<file path="src/rtl/reduce_pkg.sv">
// Shared types for the frame reduction stage: FSM state, flag triple and identity.
package reduce_pkg;

    typedef enum logic {
        IDLE = 1'b0,
        ACC  = 1'b1
    } red_state_t;

    typedef struct packed {
        logic and_f;
        logic or_f;
        logic xor_f;
    } red_flags_t;

    // Neutral element of the AND/OR/XOR reduction
    localparam red_flags_t RED_IDENTITY = '{and_f: 1'b1, or_f: 1'b0, xor_f: 1'b0};

endpackage

</file>
<file path="src/rtl/frame_reduce_acc_if.sv">
// Stream bus for frame_reduce_acc: input word stream plus per-frame result.
// Optional build macro: REDUCE_BEAT_COUNT_EN adds the out_beats field.
interface frame_reduce_acc_if #(
    parameter int unsigned W = 32
`ifdef REDUCE_BEAT_COUNT_EN
    , parameter int unsigned CNT_W = 8
`endif
);

    logic         in_valid;
    logic         in_ready;
    logic [W-1:0] in_data;
    logic         in_last;
    logic         out_valid;
    logic         out_ready;
    logic         out_and;
    logic         out_or;
    logic         out_xor;
    logic         out_nand;
    logic         out_nor;
    logic         out_xnor;
`ifdef REDUCE_BEAT_COUNT_EN
    logic [CNT_W-1:0] out_beats;
`endif

    // Upstream source / downstream sink side
    modport master (
        output in_valid, in_data, in_last, out_ready,
        input  in_ready, out_valid, out_and, out_or, out_xor,
        input  out_nand, out_nor, out_xnor
`ifdef REDUCE_BEAT_COUNT_EN
        , input out_beats
`endif
    );

    // Reduction stage side
    modport slave (
        input  in_valid, in_data, in_last, out_ready,
        output in_ready, out_valid, out_and, out_or, out_xor,
        output out_nand, out_nor, out_xnor
`ifdef REDUCE_BEAT_COUNT_EN
        , output out_beats
`endif
    );

endinterface

</file>
<file path="src/rtl/word_reduce.sv">
// Folds one word's AND/OR/XOR reductions into a running flag triple.
module word_reduce
    import reduce_pkg::*;
#(
    parameter int unsigned W = 32
) (
    input  logic [W-1:0] word,
    input  red_flags_t   prev,
    output red_flags_t   combined_c
);

    // Combine previous flags with this word's bit reductions
    always_comb begin
        combined_c       = RED_IDENTITY;
        combined_c.and_f = prev.and_f & (&word);
        combined_c.or_f  = prev.or_f  | (|word);
        combined_c.xor_f = prev.xor_f ^ (^word);
    end

endmodule

</file>
<file path="src/rtl/frame_reduce_acc.sv">
// Streaming per-frame AND/OR/XOR reduction with a single registered result slot.
// Optional build macro: REDUCE_BEAT_COUNT_EN adds a saturating beat counter (out_beats).
module frame_reduce_acc
    import reduce_pkg::*;
#(
    parameter int unsigned W = 32
`ifdef REDUCE_BEAT_COUNT_EN
    , parameter int unsigned CNT_W = 8
`endif
) (
    input logic               clk,
    input logic               rst_n,
    frame_reduce_acc_if.slave bus
);

    red_state_t state;
    red_flags_t acc;
    red_flags_t out_flags;
    red_flags_t prev_c;
    red_flags_t combined_c;
    logic       out_valid;
    logic       accept_c;
    logic       xfer_c;

    // One result slot: a new beat may enter whenever the slot is empty or draining
    assign bus.in_ready = !out_valid || bus.out_ready;
    assign accept_c     = bus.in_valid && bus.in_ready;
    assign xfer_c       = out_valid && bus.out_ready;

    // First beat of a frame starts from identity rather than the stale accumulator
    assign prev_c = (state == ACC) ? acc : RED_IDENTITY;

    word_reduce #(.W(W)) u_word_reduce (
        .word       (bus.in_data),
        .prev       (prev_c),
        .combined_c (combined_c)
    );

    // Frame FSM, accumulator and result register
    always_ff @(posedge clk) begin
        if (!rst_n) begin
            state     <= IDLE;
            acc       <= RED_IDENTITY;
            out_flags <= RED_IDENTITY;
            out_valid <= 1'b0;
        end else begin
            if (xfer_c) begin
                out_valid <= 1'b0;
            end
            if (accept_c) begin
                if (bus.in_last) begin
                    out_flags <= combined_c;
                    out_valid <= 1'b1;
                    acc       <= RED_IDENTITY;
                    state     <= IDLE;
                end else begin
                    acc   <= combined_c;
                    state <= ACC;
                end
            end
        end
    end

    assign bus.out_valid = out_valid;
    assign bus.out_and   = out_flags.and_f;
    assign bus.out_or    = out_flags.or_f;
    assign bus.out_xor   = out_flags.xor_f;
    assign bus.out_nand  = ~out_flags.and_f;
    assign bus.out_nor   = ~out_flags.or_f;
    assign bus.out_xnor  = ~out_flags.xor_f;

`ifdef REDUCE_BEAT_COUNT_EN
    logic [CNT_W-1:0] beat_cnt;
    logic [CNT_W-1:0] beat_out;
    logic [CNT_W-1:0] cnt_next_c;

    // First beat counts as one; later beats increment and stick at all-ones
    assign cnt_next_c = (state == IDLE)  ? CNT_W'(1) :
                        (&beat_cnt)      ? beat_cnt  :
                                           beat_cnt + CNT_W'(1);

    // Beat counter and its per-frame snapshot
    always_ff @(posedge clk) begin
        if (!rst_n) begin
            beat_cnt <= '0;
            beat_out <= '0;
        end else if (accept_c) begin
            if (bus.in_last) begin
                beat_out <= cnt_next_c;
                beat_cnt <= '0;
            end else begin
                beat_cnt <= cnt_next_c;
            end
        end
    end

    assign bus.out_beats = beat_out;
`endif

endmodule

</file>
<file path="src/flat_wrapper.sv">
// flat-port wrapper written by rule: the top's interface ports become plain ports
module frame_reduce_acc_flat import reduce_pkg::*;
#(
    parameter int unsigned W = 32

)
  (clk, rst_n, bus_in_valid, bus_in_data, bus_in_last, bus_out_ready, bus_in_ready, bus_out_valid, bus_out_and, bus_out_or, bus_out_xor, bus_out_nand, bus_out_nor, bus_out_xnor);
  frame_reduce_acc_if #(.W(W)) bus_i ();
  input logic clk;
  input logic rst_n;
  input wire logic [$bits(bus_i.in_valid)-1:0] bus_in_valid;
  input wire logic [$bits(bus_i.in_data)-1:0] bus_in_data;
  input wire logic [$bits(bus_i.in_last)-1:0] bus_in_last;
  input wire logic [$bits(bus_i.out_ready)-1:0] bus_out_ready;
  output wire logic [$bits(bus_i.in_ready)-1:0] bus_in_ready;
  output wire logic [$bits(bus_i.out_valid)-1:0] bus_out_valid;
  output wire logic [$bits(bus_i.out_and)-1:0] bus_out_and;
  output wire logic [$bits(bus_i.out_or)-1:0] bus_out_or;
  output wire logic [$bits(bus_i.out_xor)-1:0] bus_out_xor;
  output wire logic [$bits(bus_i.out_nand)-1:0] bus_out_nand;
  output wire logic [$bits(bus_i.out_nor)-1:0] bus_out_nor;
  output wire logic [$bits(bus_i.out_xnor)-1:0] bus_out_xnor;
  assign bus_i.in_valid = bus_in_valid;
  assign bus_i.in_data = bus_in_data;
  assign bus_i.in_last = bus_in_last;
  assign bus_i.out_ready = bus_out_ready;
  assign bus_in_ready = bus_i.in_ready;
  assign bus_out_valid = bus_i.out_valid;
  assign bus_out_and = bus_i.out_and;
  assign bus_out_or = bus_i.out_or;
  assign bus_out_xor = bus_i.out_xor;
  assign bus_out_nand = bus_i.out_nand;
  assign bus_out_nor = bus_i.out_nor;
  assign bus_out_xnor = bus_i.out_xnor;
  frame_reduce_acc #(.W(W)) u_core (.clk(clk), .rst_n(rst_n), .bus(bus_i));
endmodule
</file>
<file path="config.mk">
export PLATFORM = ihp-sg13g2
export DESIGN_NAME = frame_reduce_acc_flat
export DESIGN_NICKNAME = d
export VERILOG_FILES = /design/src/rtl/reduce_pkg.sv /design/src/rtl/frame_reduce_acc_if.sv /design/src/rtl/word_reduce.sv /design/src/rtl/frame_reduce_acc.sv /design/src/flat_wrapper.sv
export SDC_FILE = /design/constraint.sdc
export NUM_CORES = 1
export LEC_CHECK = 0
export BUFFER_PORTS_ARGS = -buffer_cell sg13g2_buf_2
export CORE_AREA = 18 18 81 84
export DETAILED_ROUTE_END_ITERATION = 12
export DIE_AREA = 0 0 99 102
export MAX_ROUTING_LAYER = Metal4
export PLACE_DENSITY = 0.71
export REMOVE_ABC_BUFFERS = 1
export SKIP_CTS_REPAIR_TIMING = 1
export SLEW_MARGIN = 10
export SYNTH_ARGS = -nofsm -noshare
export SYNTH_HDL_FRONTEND = slang
export SYNTH_SLANG_ARGS = --single-unit
export TNS_END_PERCENT = 100
</file>
<file path="constraint.sdc">
create_clock -name clk -period 1.2 [get_ports clk]
set_input_delay 0.24 -clock clk [delete_from_list [all_inputs] [get_ports clk]]
set_output_delay 0.24 -clock clk [all_outputs]
set_load 0.01 [all_outputs]
</file>
<file path="ihp-sg13g2_excerpts/config.mk">
# Excerpt of ihp-sg13g2/config.mk
# The design's config.mk overrides what is set with ?=.
export DONT_USE_CELLS += \
sg13g2_lgcp_1 \
sg13g2_sighold \
sg13g2_slgcp_1 \
sg13g2_dfrbp_2
export IO_PLACER_V ?= Metal2
export IO_PLACER_H ?= Metal3
export CORE_MARGIN ?= 17.5
export PLACE_DENSITY ?= 0.65
export MIN_ROUTING_LAYER    ?= Metal2
export MAX_ROUTING_LAYER    ?= Metal5
</file>
<file path="ihp-sg13g2_excerpts/tech.lef">
# Excerpt of ihp-sg13g2/lef/sg13g2_tech.lef
LAYER Metal1
  TYPE ROUTING ;
  DIRECTION HORIZONTAL ;
  PITCH 0.42 ;
  WIDTH 0.16 ;
END Metal1
LAYER Metal2
  TYPE ROUTING ;
  DIRECTION VERTICAL ;
  PITCH 0.48 ;
  WIDTH 0.20 ;
END Metal2
LAYER Metal3
  TYPE ROUTING ;
  DIRECTION HORIZONTAL ;
  PITCH 0.42 ;
  WIDTH 0.20 ;
END Metal3
LAYER Metal4
  TYPE ROUTING ;
  DIRECTION VERTICAL ;
  PITCH 0.48 ;
  WIDTH 0.20 ;
END Metal4
LAYER Metal5
  TYPE ROUTING ;
  DIRECTION HORIZONTAL ;
  PITCH 0.42 ;
  WIDTH 0.20 ;
END Metal5
# Excerpt of ihp-sg13g2/lef/sg13g2_stdcell.lef
SITE CoreSite
  CLASS CORE ;
  SIZE 0.48 BY 3.78 ;
END CoreSite
</file>
<file path="ihp-sg13g2_excerpts/setRC.tcl">
# Excerpt of ihp-sg13g2/setRC.tcl
# Resistance in kohm and capacitance in pF, per um of wire. Final timing uses extracted values instead.
set_layer_rc -layer Metal2 -resistance 2.53519E-03 -capacitance 1.69121E-04
set_layer_rc -layer Metal3 -resistance 1.54329E-03 -capacitance 1.82832E-04
set_layer_rc -layer Metal4 -resistance 6.31424E-04 -capacitance 1.66454E-04
set_layer_rc -layer Metal5 -resistance 6.84051E-04 -capacitance 8.57431E-05
set_wire_rc -signal -resistance 2.07259E-03 -capacitance 1.73072E-04
set_wire_rc -clock -resistance 2.48603E-03 -capacitance 1.44812E-04
</file>
<file path="ihp-sg13g2_excerpts/cells.lib">
/* An excerpt, not the whole library; the values are those that the flow read. Cells: for some kinds
   of gate, the type with the most total area after synthesis of the first run. It also covers part
   of the worst setup path after layout of the first run. Some of that path's arcs have their delay
   table, with only the index points near the path's slews and loads. Of an arc's conditions, only
   those that set its delay on the path are kept. Further tables are examples, with their first few
   index points only. Other cells, attributes and tables are omitted. */
/* ihp-sg13g2/lib/sg13g2_stdcell_typ_1p20V_25C.lib */
library (sg13g2_stdcell_typ_1p20V_25C) {
  delay_model : table_lookup;
  capacitive_load_unit (1,pf);
  leakage_power_unit : "1pW";
  time_unit : "1ns";
  voltage_unit : "1V";
  nom_temperature : 25;
  nom_voltage : 1.2;
  operating_conditions (sg13g2_stdcell_typ_1p20V_25C) {
    process : 1;
    temperature : 25;
    voltage : 1.2;
  }
  power_lut_template (POWER_7x7ds1) {
    variable_1 : input_transition_time;
    variable_2 : total_output_net_capacitance;
  }
  lu_table_template (TIMING_DELAY_7x7ds1) {
    variable_1 : input_net_transition;
    variable_2 : total_output_net_capacitance;
  }
  power_lut_template (passive_POWER_7x1ds1) {
    variable_1 : input_transition_time;
  }
  cell (sg13g2_buf_2) {
    area : 9.072;
    pin (X) {
      direction : "output";
      function : "A";
      max_capacitance : 0.6;
      timing () {
        related_pin : "A";
        timing_sense : positive_unate;
        timing_type : combinational;
        cell_fall (TIMING_DELAY_7x7ds1) {
          index_1 ("0.0186, 0.0966");
          index_2 ("0.001, 0.0468");
          values ( \
            "0.0610477, 0.122568", \
            "0.0973287, 0.160149" \
          );
        }
      }
    }
    pin (A) {
      direction : "input";
      capacitance : 0.00261926;
    }
  }
  cell (sg13g2_dfrbpq_1) {
    area : 48.9888;
    cell_leakage_power : 510.516;
    pin (Q) {
      direction : "output";
      function : "IQ";
      max_capacitance : 0.3;
    }
    pin (CLK) {
      direction : "input";
      capacitance : 0.00276968;
      internal_power () {
        rise_power (passive_POWER_7x1ds1) {
          index_1 ("0.0186, 0.0966");
          values ( \
            "0.0110468, 0.0106605" \
          );
        }
      }
    }
    pin (D) {
      direction : "input";
      capacitance : 0.00141962;
    }
    pin (RESET_B) {
      direction : "input";
      capacitance : 0.00508666;
    }
    ff (IQ,IQN) {
      clear : "RESET_B'";
      clocked_on : "CLK";
      next_state : "D";
    }
  }
  cell (sg13g2_nand3_1) {
    area : 9.072;
    pin (Y) {
      direction : "output";
      function : "!(A*B*C)";
      max_capacitance : 0.3;
      timing () {
        related_pin : "A";
        timing_sense : negative_unate;
        timing_type : combinational;
        cell_rise (TIMING_DELAY_7x7ds1) {
          index_1 ("0.0186, 0.0966");
          index_2 ("0.001, 0.0234, 0.039");
          values ( \
            "0.0256186, 0.0893872, 0.132626", \
            "0.0492942, 0.132368, 0.176997" \
          );
        }
      }
    }
    pin (A) {
      direction : "input";
      capacitance : 0.00287977;
    }
    pin (B) {
      direction : "input";
      capacitance : 0.00300949;
    }
    pin (C) {
      direction : "input";
      capacitance : 0.00297917;
    }
  }
  cell (sg13g2_nand4_1) {
    area : 10.8864;
    cell_leakage_power : 91.5718;
    pin (Y) {
      direction : "output";
      function : "!(A*B*C*D)";
      max_capacitance : 0.3;
    }
    pin (A) {
      direction : "input";
      capacitance : 0.00287103;
    }
    pin (B) {
      direction : "input";
      capacitance : 0.00301034;
    }
    pin (C) {
      direction : "input";
      capacitance : 0.00302907;
    }
    pin (D) {
      direction : "input";
      capacitance : 0.00299934;
    }
  }
  cell (sg13g2_or4_2) {
    area : 16.3296;
    pin (X) {
      direction : "output";
      function : "(A+B+C+D)";
      max_capacitance : 0.6;
      timing () {
        related_pin : "B";
        timing_sense : positive_unate;
        timing_type : combinational;
        cell_fall (TIMING_DELAY_7x7ds1) {
          index_1 ("0.0966, 0.174, 0.3294");
          index_2 ("0.001, 0.0468");
          values ( \
            "0.253257, 0.358617", \
            "0.274172, 0.379827", \
            "0.308891, 0.416559" \
          );
        }
      }
    }
    pin (A) {
      direction : "input";
      capacitance : 0.00256792;
    }
    pin (B) {
      direction : "input";
      capacitance : 0.00249513;
    }
    pin (C) {
      direction : "input";
      capacitance : 0.0024635;
    }
    pin (D) {
      direction : "input";
      capacitance : 0.00237806;
    }
  }
  cell (sg13g2_xnor2_1) {
    area : 14.5152;
    cell_leakage_power : 194.767;
    pin (Y) {
      direction : "output";
      function : "!(A^B)";
      max_capacitance : 0.3;
      timing () {
        related_pin : "A";
        timing_sense : positive_unate;
        timing_type : combinational;
        when : "B";
        cell_fall (TIMING_DELAY_7x7ds1) {
          index_1 ("0.0186, 0.0966");
          index_2 ("0.001, 0.0234");
          values ( \
            "0.071193, 0.16795", \
            "0.106734, 0.203694" \
          );
        }
      }
      internal_power () {
        related_pin : "B";
        rise_power (POWER_7x7ds1) {
          index_1 ("0.0186, 0.0966, 0.174");
          index_2 ("0.001, 0.0234, 0.039");
          values ( \
            "0.00795466, 0.0079216, 0.00774113", \
            "0.00761747, 0.00777512, 0.00773681", \
            "0.00762305, 0.00778906, 0.00773407" \
          );
        }
      }
    }
    pin (A) {
      direction : "input";
      capacitance : 0.00562179;
    }
    pin (B) {
      direction : "input";
      capacitance : 0.00508831;
    }
  }
}
</file>
# ---- After elaboration in Yosys (flattened, before gate mapping)
# Cells that the tools add are included.
dict set report op_classes {
  muxes 6
  n_bitwise 6
  reduce_logical 8
}
# operator count
set op_table {}
lappend op_table {{$reduce_and 32->1} 1}
lappend op_table {{$reduce_or 32->1} 1}
lappend op_table {{$reduce_xor 32->1} 1}
lappend op_table {{$mux 3} 2}
lappend op_table {{$mux 1} 4}
lappend op_table {{$not 1->1} 3}
lappend op_table {{$logic_and 1x1->1} 2}
lappend op_table {{$reduce_and 2->1} 1}
lappend op_table {{$and 1x1->1} 1}
lappend op_table {{$logic_not 1->1} 1}
lappend op_table {{$logic_or 1x1->1} 1}
lappend op_table {{$or 1x1->1} 1}
lappend op_table {{$xor 1x1->1} 1}
dict set report totals {
  ff_bits 8
  input_bits 37
  out_inout_bits 8
  word_cells 28
}

# ---- Logic depth before layout (Yosys ltp)
# Gate-level depths: netlist of the first run.
dict set report depth {
  depth_word 4
  ltp_mapped 7
  depth_no_buf 7
}

# ---- Modules after synthesis
# From an unflattened synthesis of the first run, not the netlist that was laid out.
dict set report hier_totals {
  hier_cells 101
  area_unflattened_um2 1460.6
}
# module instances cells_per_inst area_per_inst_um2 seq_area_each_um2
set by_module_without_submodules {}
lappend by_module_without_submodules {frame_reduce_acc 1 45 740.3 391.9}
lappend by_module_without_submodules {word_reduce 1 56 720.3 0.0}

# ---- Worst setup path after synthesis of the first run
# OpenSTA, ideal clock, no wires.
dict set report synth_timing {
  path_type {input to register}
  startpoint {input bus_in_data[0]}
  endpoint {register u_core.out_flags (netlist bit u_core.bus.out_xor)}
  setup_ns 0.121
  arrival_ns 1.034
  t_required_ns 1.079
  setup_slack_ns 0.046
  stages 7
  n_path_buf 0
  cell_sequence {xor2_1 xnor2_1 xnor2_1 xnor2_1 xnor2_1 or4_2 nand3_1}
}
dict set report synth_via {
  elab_chain_len 2
}
# element line
set synth_lines {}
lappend synth_lines {{start, declared} flat_wrapper.sv:12} ;# input wire logic [$bits(bus_i.in_data)-1:0] bus_in_data;
lappend synth_lines {{$reduce_xor 32->1} word_reduce.sv:17} ;# combined_c.xor_f = prev.xor_f ^ (^word);
lappend synth_lines {{$xor 1x1->1} word_reduce.sv:17}
lappend synth_lines {{end signal, assigned} frame_reduce_acc.sv:52} ;# out_flags <= combined_c;
lappend synth_lines {{end, declared} frame_reduce_acc.sv:18} ;# red_flags_t out_flags;
# No other way between the ends.
# A chain may end at the register's enable or synchronous reset.

# ---- Worst setup path in the final report of the first run
dict set report layout_timing {
  startpoint {input bus_in_data[26]}
  endpoint {register u_core.out_flags (netlist bit u_core.bus.out_xor)}
}
# Same word-level chain as after synthesis.

# ---- Use of the excerpt's cells after synthesis of the first run
# cell count total_area_um2
set synth_cells_by_type {}
lappend synth_cells_by_type {xnor2_1 28 406.4}
lappend synth_cells_by_type {dfrbpq_1 8 391.9}
lappend synth_cells_by_type {nand4_1 10 108.9}
lappend synth_cells_by_type {nand3_1 6 54.4}
lappend synth_cells_by_type {or4_2 1 16.3}
lappend synth_cells_by_type {{other types (14)} 49 439.0}
lappend synth_cells_by_type {{all cells} 102 1417.0}

# ---- Slew, load and delay along the final worst setup path of the first run
# Loads are pin plus wire capacitance. Wire resistance can move a delay away from a plain table lookup.
dict set report layout_path_start {
  path_type {input to register}
  port_arrival_ns 0.2400
}
# cell arc edge_in_out input_wire_delay_ns input_slew_ns load_cap_pF arc_delay_ns
set layout_arcs {}
lappend layout_arcs {buf_2 {A to X} {fall to fall} 0.0000 0.0001 0.0103 0.0649}
lappend layout_arcs {xor2_1 {A to X} {fall to fall} 0.0001 0.0277 0.0066 0.1064}
lappend layout_arcs {xnor2_1 {A to Y} {fall to fall} 0.0001 0.0580 0.0084 0.1213}
lappend layout_arcs {xnor2_1 {A to Y} {fall to fall} 0.0001 0.0706 0.0055 0.1144}
lappend layout_arcs {xnor2_1 {B to Y} {fall to fall} 0.0000 0.0575 0.0064 0.1102}
lappend layout_arcs {xnor2_1 {A to Y} {fall to fall} 0.0001 0.0605 0.0161 0.1554}
lappend layout_arcs {or4_2 {B to X} {fall to fall} 0.0001 0.1128 0.0034 0.2632}
lappend layout_arcs {nand3_1 {A to Y} {fall to rise} 0.0000 0.0531 0.0021 0.0396}
dict set report layout_capture {
  arrival_ns 1.2159
  t_required_ns 1.2312
  setup_slack_ns 0.0153
}

==> results of run 1 <==
[report_power, final]
| group | switching [mW] | internal (mW) |
|---|---|---|
| logic | 0.162 | 0.174 |
| clock network | 0.0520 | 0.0493 |
| registers | 0.0123 | 0.396 |
[area by class of cell]
| type | count | area, sq um |
|---|---|---|
| clock buffers | 3 | 27.22 |
| multi-input cells | 88 | 1002 |
| fillers | 241 | 1887 |
| flip-flops and latches | 8 | 391.9 |
| tie cells | 8 | 58.06 |
| repair buffers | 67 | 616.9 |
| inverters | 5 | 27.22 |
[through the flow]
stage | power [mW] | util
after detailed placement | 0.7360 | 0.5072
after global routing | 0.9073 | 0.5294
final | 0.8458 | 0.5294
after floorplan | 0.5934 | -
after CTS | 0.8397 | 0.5140
after global placement | 0.7243 | 0.5072
[sequential cells by signal, summed over array words and instances, names as in the netlist]
register              flops
u_core.bus.out_and        1
u_core.acc                3
u_core.bus.out_valid      1
u_core.bus.out_or         1
u_core.bus.out_xor        1
u_core.state              1
[Yosys cell counts]
library cell  count
nand2b_1          3
o21ai_1           1
nor4_1           10
xnor2_1          28
dfrbpq_1          8
a22oi_1           1
or4_2             1
nor3_1            2
nor2b_1           1
nand4_1          10
inv_1             5
nand2_1           7
a21oi_1           5
xor2_1            3
nor2_1            7
and2_1            2
nand3b_1          1
nand3_1           6
tiehi             1
[worst reg2reg max path, stage by stage (launching register included)]
cell      delay, ps
dfrbpq_1        230
nand2_1          80
xnor2_1         110
xnor2_1         160
or4_2           250
nand3_1          40
[placed cells by master, fill, tap and decap left out]
master | synthesis | layout
a21oi_1 | 5 | 5
buf_1 | 0 | 23
nand4_1 | 10 | 10
dfrbpq_1 | 8 | 8
nor2_1 | 7 | 7
buf_2 | 0 | 45
a22oi_1 | 1 | 1
xor2_1 | 3 | 3
inv_1 | 5 | 5
buf_8 | 0 | 1
xnor2_1 | 28 | 28
buf_16 | 0 | 1
and2_1 | 2 | 2
nor4_1 | 10 | 9
or4_2 | 1 | 1
nand2b_1 | 3 | 3
nor3_1 | 2 | 2
nand3b_1 | 1 | 1
o21ai_1 | 1 | 1
nand3_1 | 6 | 6
nor4_2 | 0 | 1
nand2_1 | 7 | 7
nor2b_1 | 1 | 1
tiehi | 1 | 8
[path summary, 6_finish.rpt]
kind                                      start                   end  slack (ps)  cells past startpoint
worst min register to register    u_core.acc[1]         u_core.acc[1]         310                      2
worst max register to register     u_core.state    u_core.bus.out_xor         210                      5
worst max-delay path            bus_in_data[26]    u_core.bus.out_xor          20                      8
worst min-delay path               bus_in_valid  u_core.bus.out_valid         280                      3
[cell families (layout without fill, tap and decap cells)]
logic type                count (synthesis)  after routing  synth area share
AOI/OAI and AO/OA                         7              7           0.04607
xor gates and xnor gates                 31             31            0.3176
buffers and inverters                     5             75           0.01921
DFF                                       8              8            0.2766
other                                     1              8          0.005122
and+or+nand+nor                          50             50            0.3355
[metal layers]
| metal | GRT usage | vias up | part of all wire |
|---|---|---|---|
| Metal5 | - | - | 0 |
| Metal4 | 0 | 0 | 0.040 |
| Metal3 | 0.08213 | 22 | 0.48 |
| Metal2 | 0.1236 | 400 | 0.48 |
| Metal1 | - | 514 | - |
==> flow_summary.ini, run 1 <==
[outcome]
status = completed

[critical_path]
crit_slowest_cell = or4_2
path_cells = buf_2 -> xor2_1 -> xnor2_1 -> xnor2_1 -> xnor2_1 -> xnor2_1 -> or4_2 -> nand3_1
cpMostUsedCell = xnor2_1
cpPeakStageDelay_ps = 260
crit_fanout = 4
cp.required_ps = 1230
crit_path_end_kind = flop
crit_family = XOR/XNOR gates
crit_type = in -> reg
path_buf_inv = 1
cp-start-kind = input pin
arrival_ps = 1220

[logic_synthesis]
syn-cell-area_sq_mm = 0.001417
synth_top_area_cell = xnor2_1
syn_inst = 102
ys_top_cells_by_area = xnor2_1 29%, dfrbpq_1 28%, nand4_1 7.7%, nor4_1 7.7%, nand3_1 3.8%
syn_area_per_cell_sq_um = 13.89
ys_ff_latch = 8
yosysWarnings = 1
synth_top_area_frac = 0.2868
yosys.cell_types.count = 19
ys_seq_area_frac = 0.2766

[timing]
finalHoldViolations = 0
min_period_ps = 1185
fin_worst_skew_ps = 0.7853
setup_viol = 0
fmax_mhz = 844.1
tns_ps = 0
max_slew_margin = 0.9250
fanout_violations = 0
fin_ws_ps = 15.29
min_period_over_period = 0.9873
whs_ps = 276.7
rsz0062_at_grt = yes
worst_slew_pin_slew_ps = 188.0
drv_slew = 0

[clock_network]
clock_latency_ps = 150
cts_tree = built
clockBufferDepth = 2
numCtsBuffers = 3
cts-htree-levels = 1
cts-root-buf = buf_2
cts.sinks = 8
path_clk_slew_ps = 40

[drt]
dr.pass1.iters = 4
viasPerCell = 5.229
num_vias = 936
ant_nets = 0
wl_metal3_um = 1712
drcViolationCount = 0
drtIter0Drc = 48
dr_wl_metal4_um = 145
wl_per_cell_um = 20.11
routed_wl_um = 3599
wl_metal2_um = 1740

[grt]
track_usage = 0.06969
antenna_found_initial = 0
globalRoute.totalOverflow = 0
grt_max_degree = 9
grt_pass1_vias = 970
grt_pass1_wl_um = 5644

[power_and_ir_drop]
peakVddDrop_uv = 2960
leakage_nw = 129.7
powerDensity_mw_per_mm2 = 398.4

[die]
die-area_sq_mm = 0.01010
die_h_um = 102
die_w_um = 99
core_sq_mm = 0.004010
initial_core_util = 0.3534
row_count = 17
ios = 45
num_tap_cells = 0

[placement]
dp_cells = 176
io_buffers = 44
hpwl_um = 3238
place_ws_ps = -113.3
place.gp.congestion = 0.7076
post_dp_cell_area_sq_mm = 0.002034

[hold_path]
hold_path.class = in -> reg

[final_layout]
fin_nets = 218
diodes = 0
area_growth_syn_to_layout_pct = 49.81
layout-drive-gt1-share = 0.2737
final_cell_area_sq_mm = 0.002123
fin_cells = 179

[run]
max_cap_viol_count = 0
Power figures use the tool's default switching activity.
==> run 2, diff against run 1 <==
- RECOVER_POWER: not set -> 100
==> flow_summary.ini, run 2 (synthesis results as in run 1) <==
[hold_path]
hold_path.class = in -> reg

[grt]
grt_pass1_wl_um = 5644
grt_max_degree = 9
grt_pass1_vias = 970
track_usage = 0.06969
globalRoute.totalOverflow = 0
antenna_found_initial = 0

[critical_path]
r2r_slack_ps = 210
cp.required_ps = 1230
crit_slowest_cell = or4_2
path_cells = buf_2 -> xor2_1 -> xnor2_1 -> xnor2_1 -> xnor2_1 -> xnor2_1 -> or4_2 -> nand3_1
crit_type = in -> reg
crit_fanout = 4
crit_path_end_kind = flop
cpPeakStageDelay_ps = 260
cp-start-kind = input pin
cpMostUsedCell = xnor2_1
arrival_ps = 1220

[die]
die_h_um = 102
die-area_sq_mm = 0.01010
num_tap_cells = 0
die_w_um = 99
initial_core_util = 0.3534
core_sq_mm = 0.004010
ios = 45
row_count = 17

[power_and_ir_drop]
peakVddDrop_uv = 2960
powerDensity_mw_per_mm2 = 398.0
total_power_mw = 0.8399
leakage_nw = 129.6

[timing]
max_slew_margin = 0.9250
finalHoldViolations = 0
fin_worst_skew_ps = 0.7993
worst_slew_pin_slew_ps = 188.0
rsz0062_at_grt = yes
min_period_ps = 1185
fmax_mhz = 843.9
fin_ws_ps = 15.08
fanout_violations = 0
tns_ps = 0
min_period_over_period = 0.9874
setup_viol = 0
drv_slew = 0
whs_ps = 276.8

[drt]
drtIter0Drc = 39
dr_wl_metal4_um = 145
drcViolationCount = 0
num_vias = 934
viasPerCell = 5.218
routed_wl_um = 3584
wl_metal3_um = 1692
wl_metal2_um = 1746
dr.pass1.iters = 4
wl_per_cell_um = 20.02
ant_nets = 0

[final_layout]
diodes = 0
top_register = u_core.acc
area_growth_syn_to_layout_pct = 48.91
layout-drive-gt1-share = 0.2346
largest_reg_flops = 3
fin_nets = 218
fin_cells = 179
final_cell_mix = 38 x buf_2, 30 x buf_1, 28 x xnor2_1, 10 x nand4_1, 9 x nor4_1
fillers = 243
final_common_cell = buf_2

[placement]
hpwl_um = 3238
place_ws_ps = -113.3
place.gp.congestion = 0.7076
io_buffers = 44
dp_cells = 176

[clock_network]
numCtsBuffers = 3
cts_tree = built
clock_latency_ps = 150
path_clk_slew_ps = 40
cts-htree-levels = 1
cts-root-buf = buf_2
cts.sinks = 8
clockBufferDepth = 2

[run]
max_cap_viol_count = 0

[outcome]
status = completed
## run 2: final timing paths
path	start	end	cells after the start
worst min register to register	u_core.acc[1]	u_core.acc[1]	2
worst min-delay path	bus_in_valid	u_core.bus.out_valid	3
worst max register to register	u_core.state	u_core.bus.out_xor	5
worst max-delay path	bus_in_data[26]	u_core.bus.out_xor	8
## run 2: metrics by stage
step,instance area [sq um],utilization
2_1_floorplan,1468,-
3_3_place_gp,2034,0.5072
3_5_place_dp,2034,0.5072
4_1_cts,2061,0.5140
5_1_grt,2110,0.5262
6_report,2110,0.5262
## run 2: power by group
| part | total, mW | switching (mW) | internal (mW) |
|---|---|---|---|
| Clock | 0.101 | 0.0519 | 0.0493 |
| Combinational | 0.331 | 0.163 | 0.168 |
| Sequential | 0.408 | 0.0122 | 0.396 |
## run 2: layout make-up
| class | instances | area (sq um) | share of cell area |
|---|---|---|---|
| inverters | 5 | 27.22 | 0.01290 |
| flip-flops and latches | 8 | 391.9 | 0.1857 |
| clock buffers | 3 | 27.22 | 0.01290 |
| tie cells | 8 | 58.06 | 0.02752 |
| repair buffers | 67 | 604.2 | 0.2863 |
| multi-input cells | 88 | 1002 | 0.4746 |
## run 2: metal layers
layer   share of wire  vias up  global-route usage
Metal5              0        -                   -
Metal4          0.040        0                   0
Metal3           0.47       22             0.08213
Metal2           0.49      398              0.1236
Metal1              -      514                   -
## run 2: critical path, delay by kind of cell
family,cells,cell delay (ps)
XOR/XNOR,5,610
AND/OR/NAND/NOR,2,300
buffers and inverters,1,60
==> run 3, diff against run 2 <==
- PLACE_DENSITY: 0.71 -> 0.69
- RECOVER_POWER: 100 -> 50
- clock period: 1.2 -> 1.38 ns (I/O delays scaled with it)
==> flow_summary.ini, run 3 (synthesis results as in run 1) <==
[outcome]
status = completed

[drt]
dr_wl_metal4_um = 133
num_vias = 893
dr.pass1.iters = 4
ant_nets = 0
drtIter0Drc = 43
drcViolationCount = 0
wl_metal2_um = 1601
routed_wl_um = 3420
wl_per_cell_um = 21.78
wl_metal3_um = 1685
viasPerCell = 5.688

[die]
num_tap_cells = 0
die-area_sq_mm = 0.01010
initial_core_util = 0.3534
die_h_um = 102
ios = 45
row_count = 17
core_sq_mm = 0.004010
die_w_um = 99

[timing]
min_period_over_period = 0.8485
fmax_mhz = 854.0
tns_ps = 0
fin_worst_skew_ps = 3.947
fanout_violations = 0
finalHoldViolations = 0
setup_viol = 0
max_slew_margin = 0.9281
whs_ps = 308.3
worst_slew_pin_slew_ps = 180.3
fin_ws_ps = 209.0
min_period_ps = 1171
rsz0062_at_grt = no
drv_slew = 0

[hold_path]
min_path_cells = 2
hp-start = u_core.acc[1]
hold_path.class = reg -> reg
hold_end = u_core.acc[1]

[critical_path]
arrival_ps = 1200
r2r_end = u_core.bus.out_xor
crit_path_end_kind = flop
crit_start = bus_in_data[26]
crit_type = in -> reg
r2r_cells = 5
cp-start-kind = input pin
crit_fanout = 4
r2r-start = u_core.state
r2r_slack_ps = 420
cp.required_ps = 1410

[placement]
io_buffers = 44
hpwl_um = 3020
place_ws_ps = 52.47
place.gp.congestion = 0.7169

[final_layout]
top_register = u_core.acc
final_cell_mix = 41 x buf_2, 28 x xnor2_1, 10 x nand4_1, 10 x nor4_1
fillers = 258
largest_reg_flops = 3
final_util = 0.4715
area_growth_syn_to_layout_pct = 33.42
fin_nets = 196
layout-drive-gt1-share = 0.2675
final_common_cell = buf_2
diodes = 0

[power_and_ir_drop]
peakVddDrop_uv = 6050
powerDensity_mw_per_mm2 = 366.3
leakage_nw = 138.9
total_power_mw = 0.6926

[grt]
grt_max_degree = 9
grt_pass1_wl_um = 5623
globalRoute.totalOverflow = 0
track_usage = 0.06782
antenna_found_initial = 0
grt_pass1_vias = 923

[clock_network]
clock_latency_ps = 150
cts-htree-levels = 1
cts_tree = built
cts-root-buf = buf_2
clockBufferDepth = 2
path_clk_slew_ps = 50
numCtsBuffers = 3
cts.sinks = 8

[run]
max_cap_viol_count = 0
-- run 3: final cells by class --
type,instances,area [sq um],share of cell area
clock buffers,3,27.22,0.01440
inverters,5,27.22,0.01440
multi-input cells,88,990.7,0.5240
flip-flops and latches,8,391.9,0.2073
tie cells,8,58.06,0.03071
repair buffers,45,395.5,0.2092
-- run 3: per-stage QoR --
step           std cells  instance area (sq um)
5_1_grt              157                   1891
3_5_place_dp         154                   1874
2_1_floorplan        109                   1468
6_report             157                   1891
4_1_cts              157                   1901
3_3_place_gp         154                   1874
-- run 3: layer usage --
metal,vias to the layer above,part of all wire,global-route usage
Metal3,26,0.49,0.08138
Metal5,-,0,-
Metal4,0,0.039,0
Metal1,470,-,-
Metal2,397,0.47,0.1185
-- run 3: how the worst max path moves through the flow --
stage / endpoint / slack (ps) / depth (start not counted)
floorplan: u_core.bus.out_xor / 190 / 7
global placement: u_core.bus.out_xor / 80 / 8
detailed placement: u_core.acc[0] / 50 / 8
CTS: u_core.acc[0] / 210 / 8
global route: u_core.acc[0] / 90 / 8
finish: u_core.bus.out_xor / 210 / 8
-- run 3: critical path: stages --
cell     delay, ps
buf_2           70
xor2_1         110
xnor2_1        120
xnor2_1        110
xnor2_1        110
xnor2_1        140
or4_2          220
nand3_1         40
-- run 3: power breakdown --
part | switching (mW) | internal (mW)
combinational | 0.128 | 0.121
clock | 0.0465 | 0.0429
sequential | 0.0101 | 0.344
total | 0.184 | 0.508
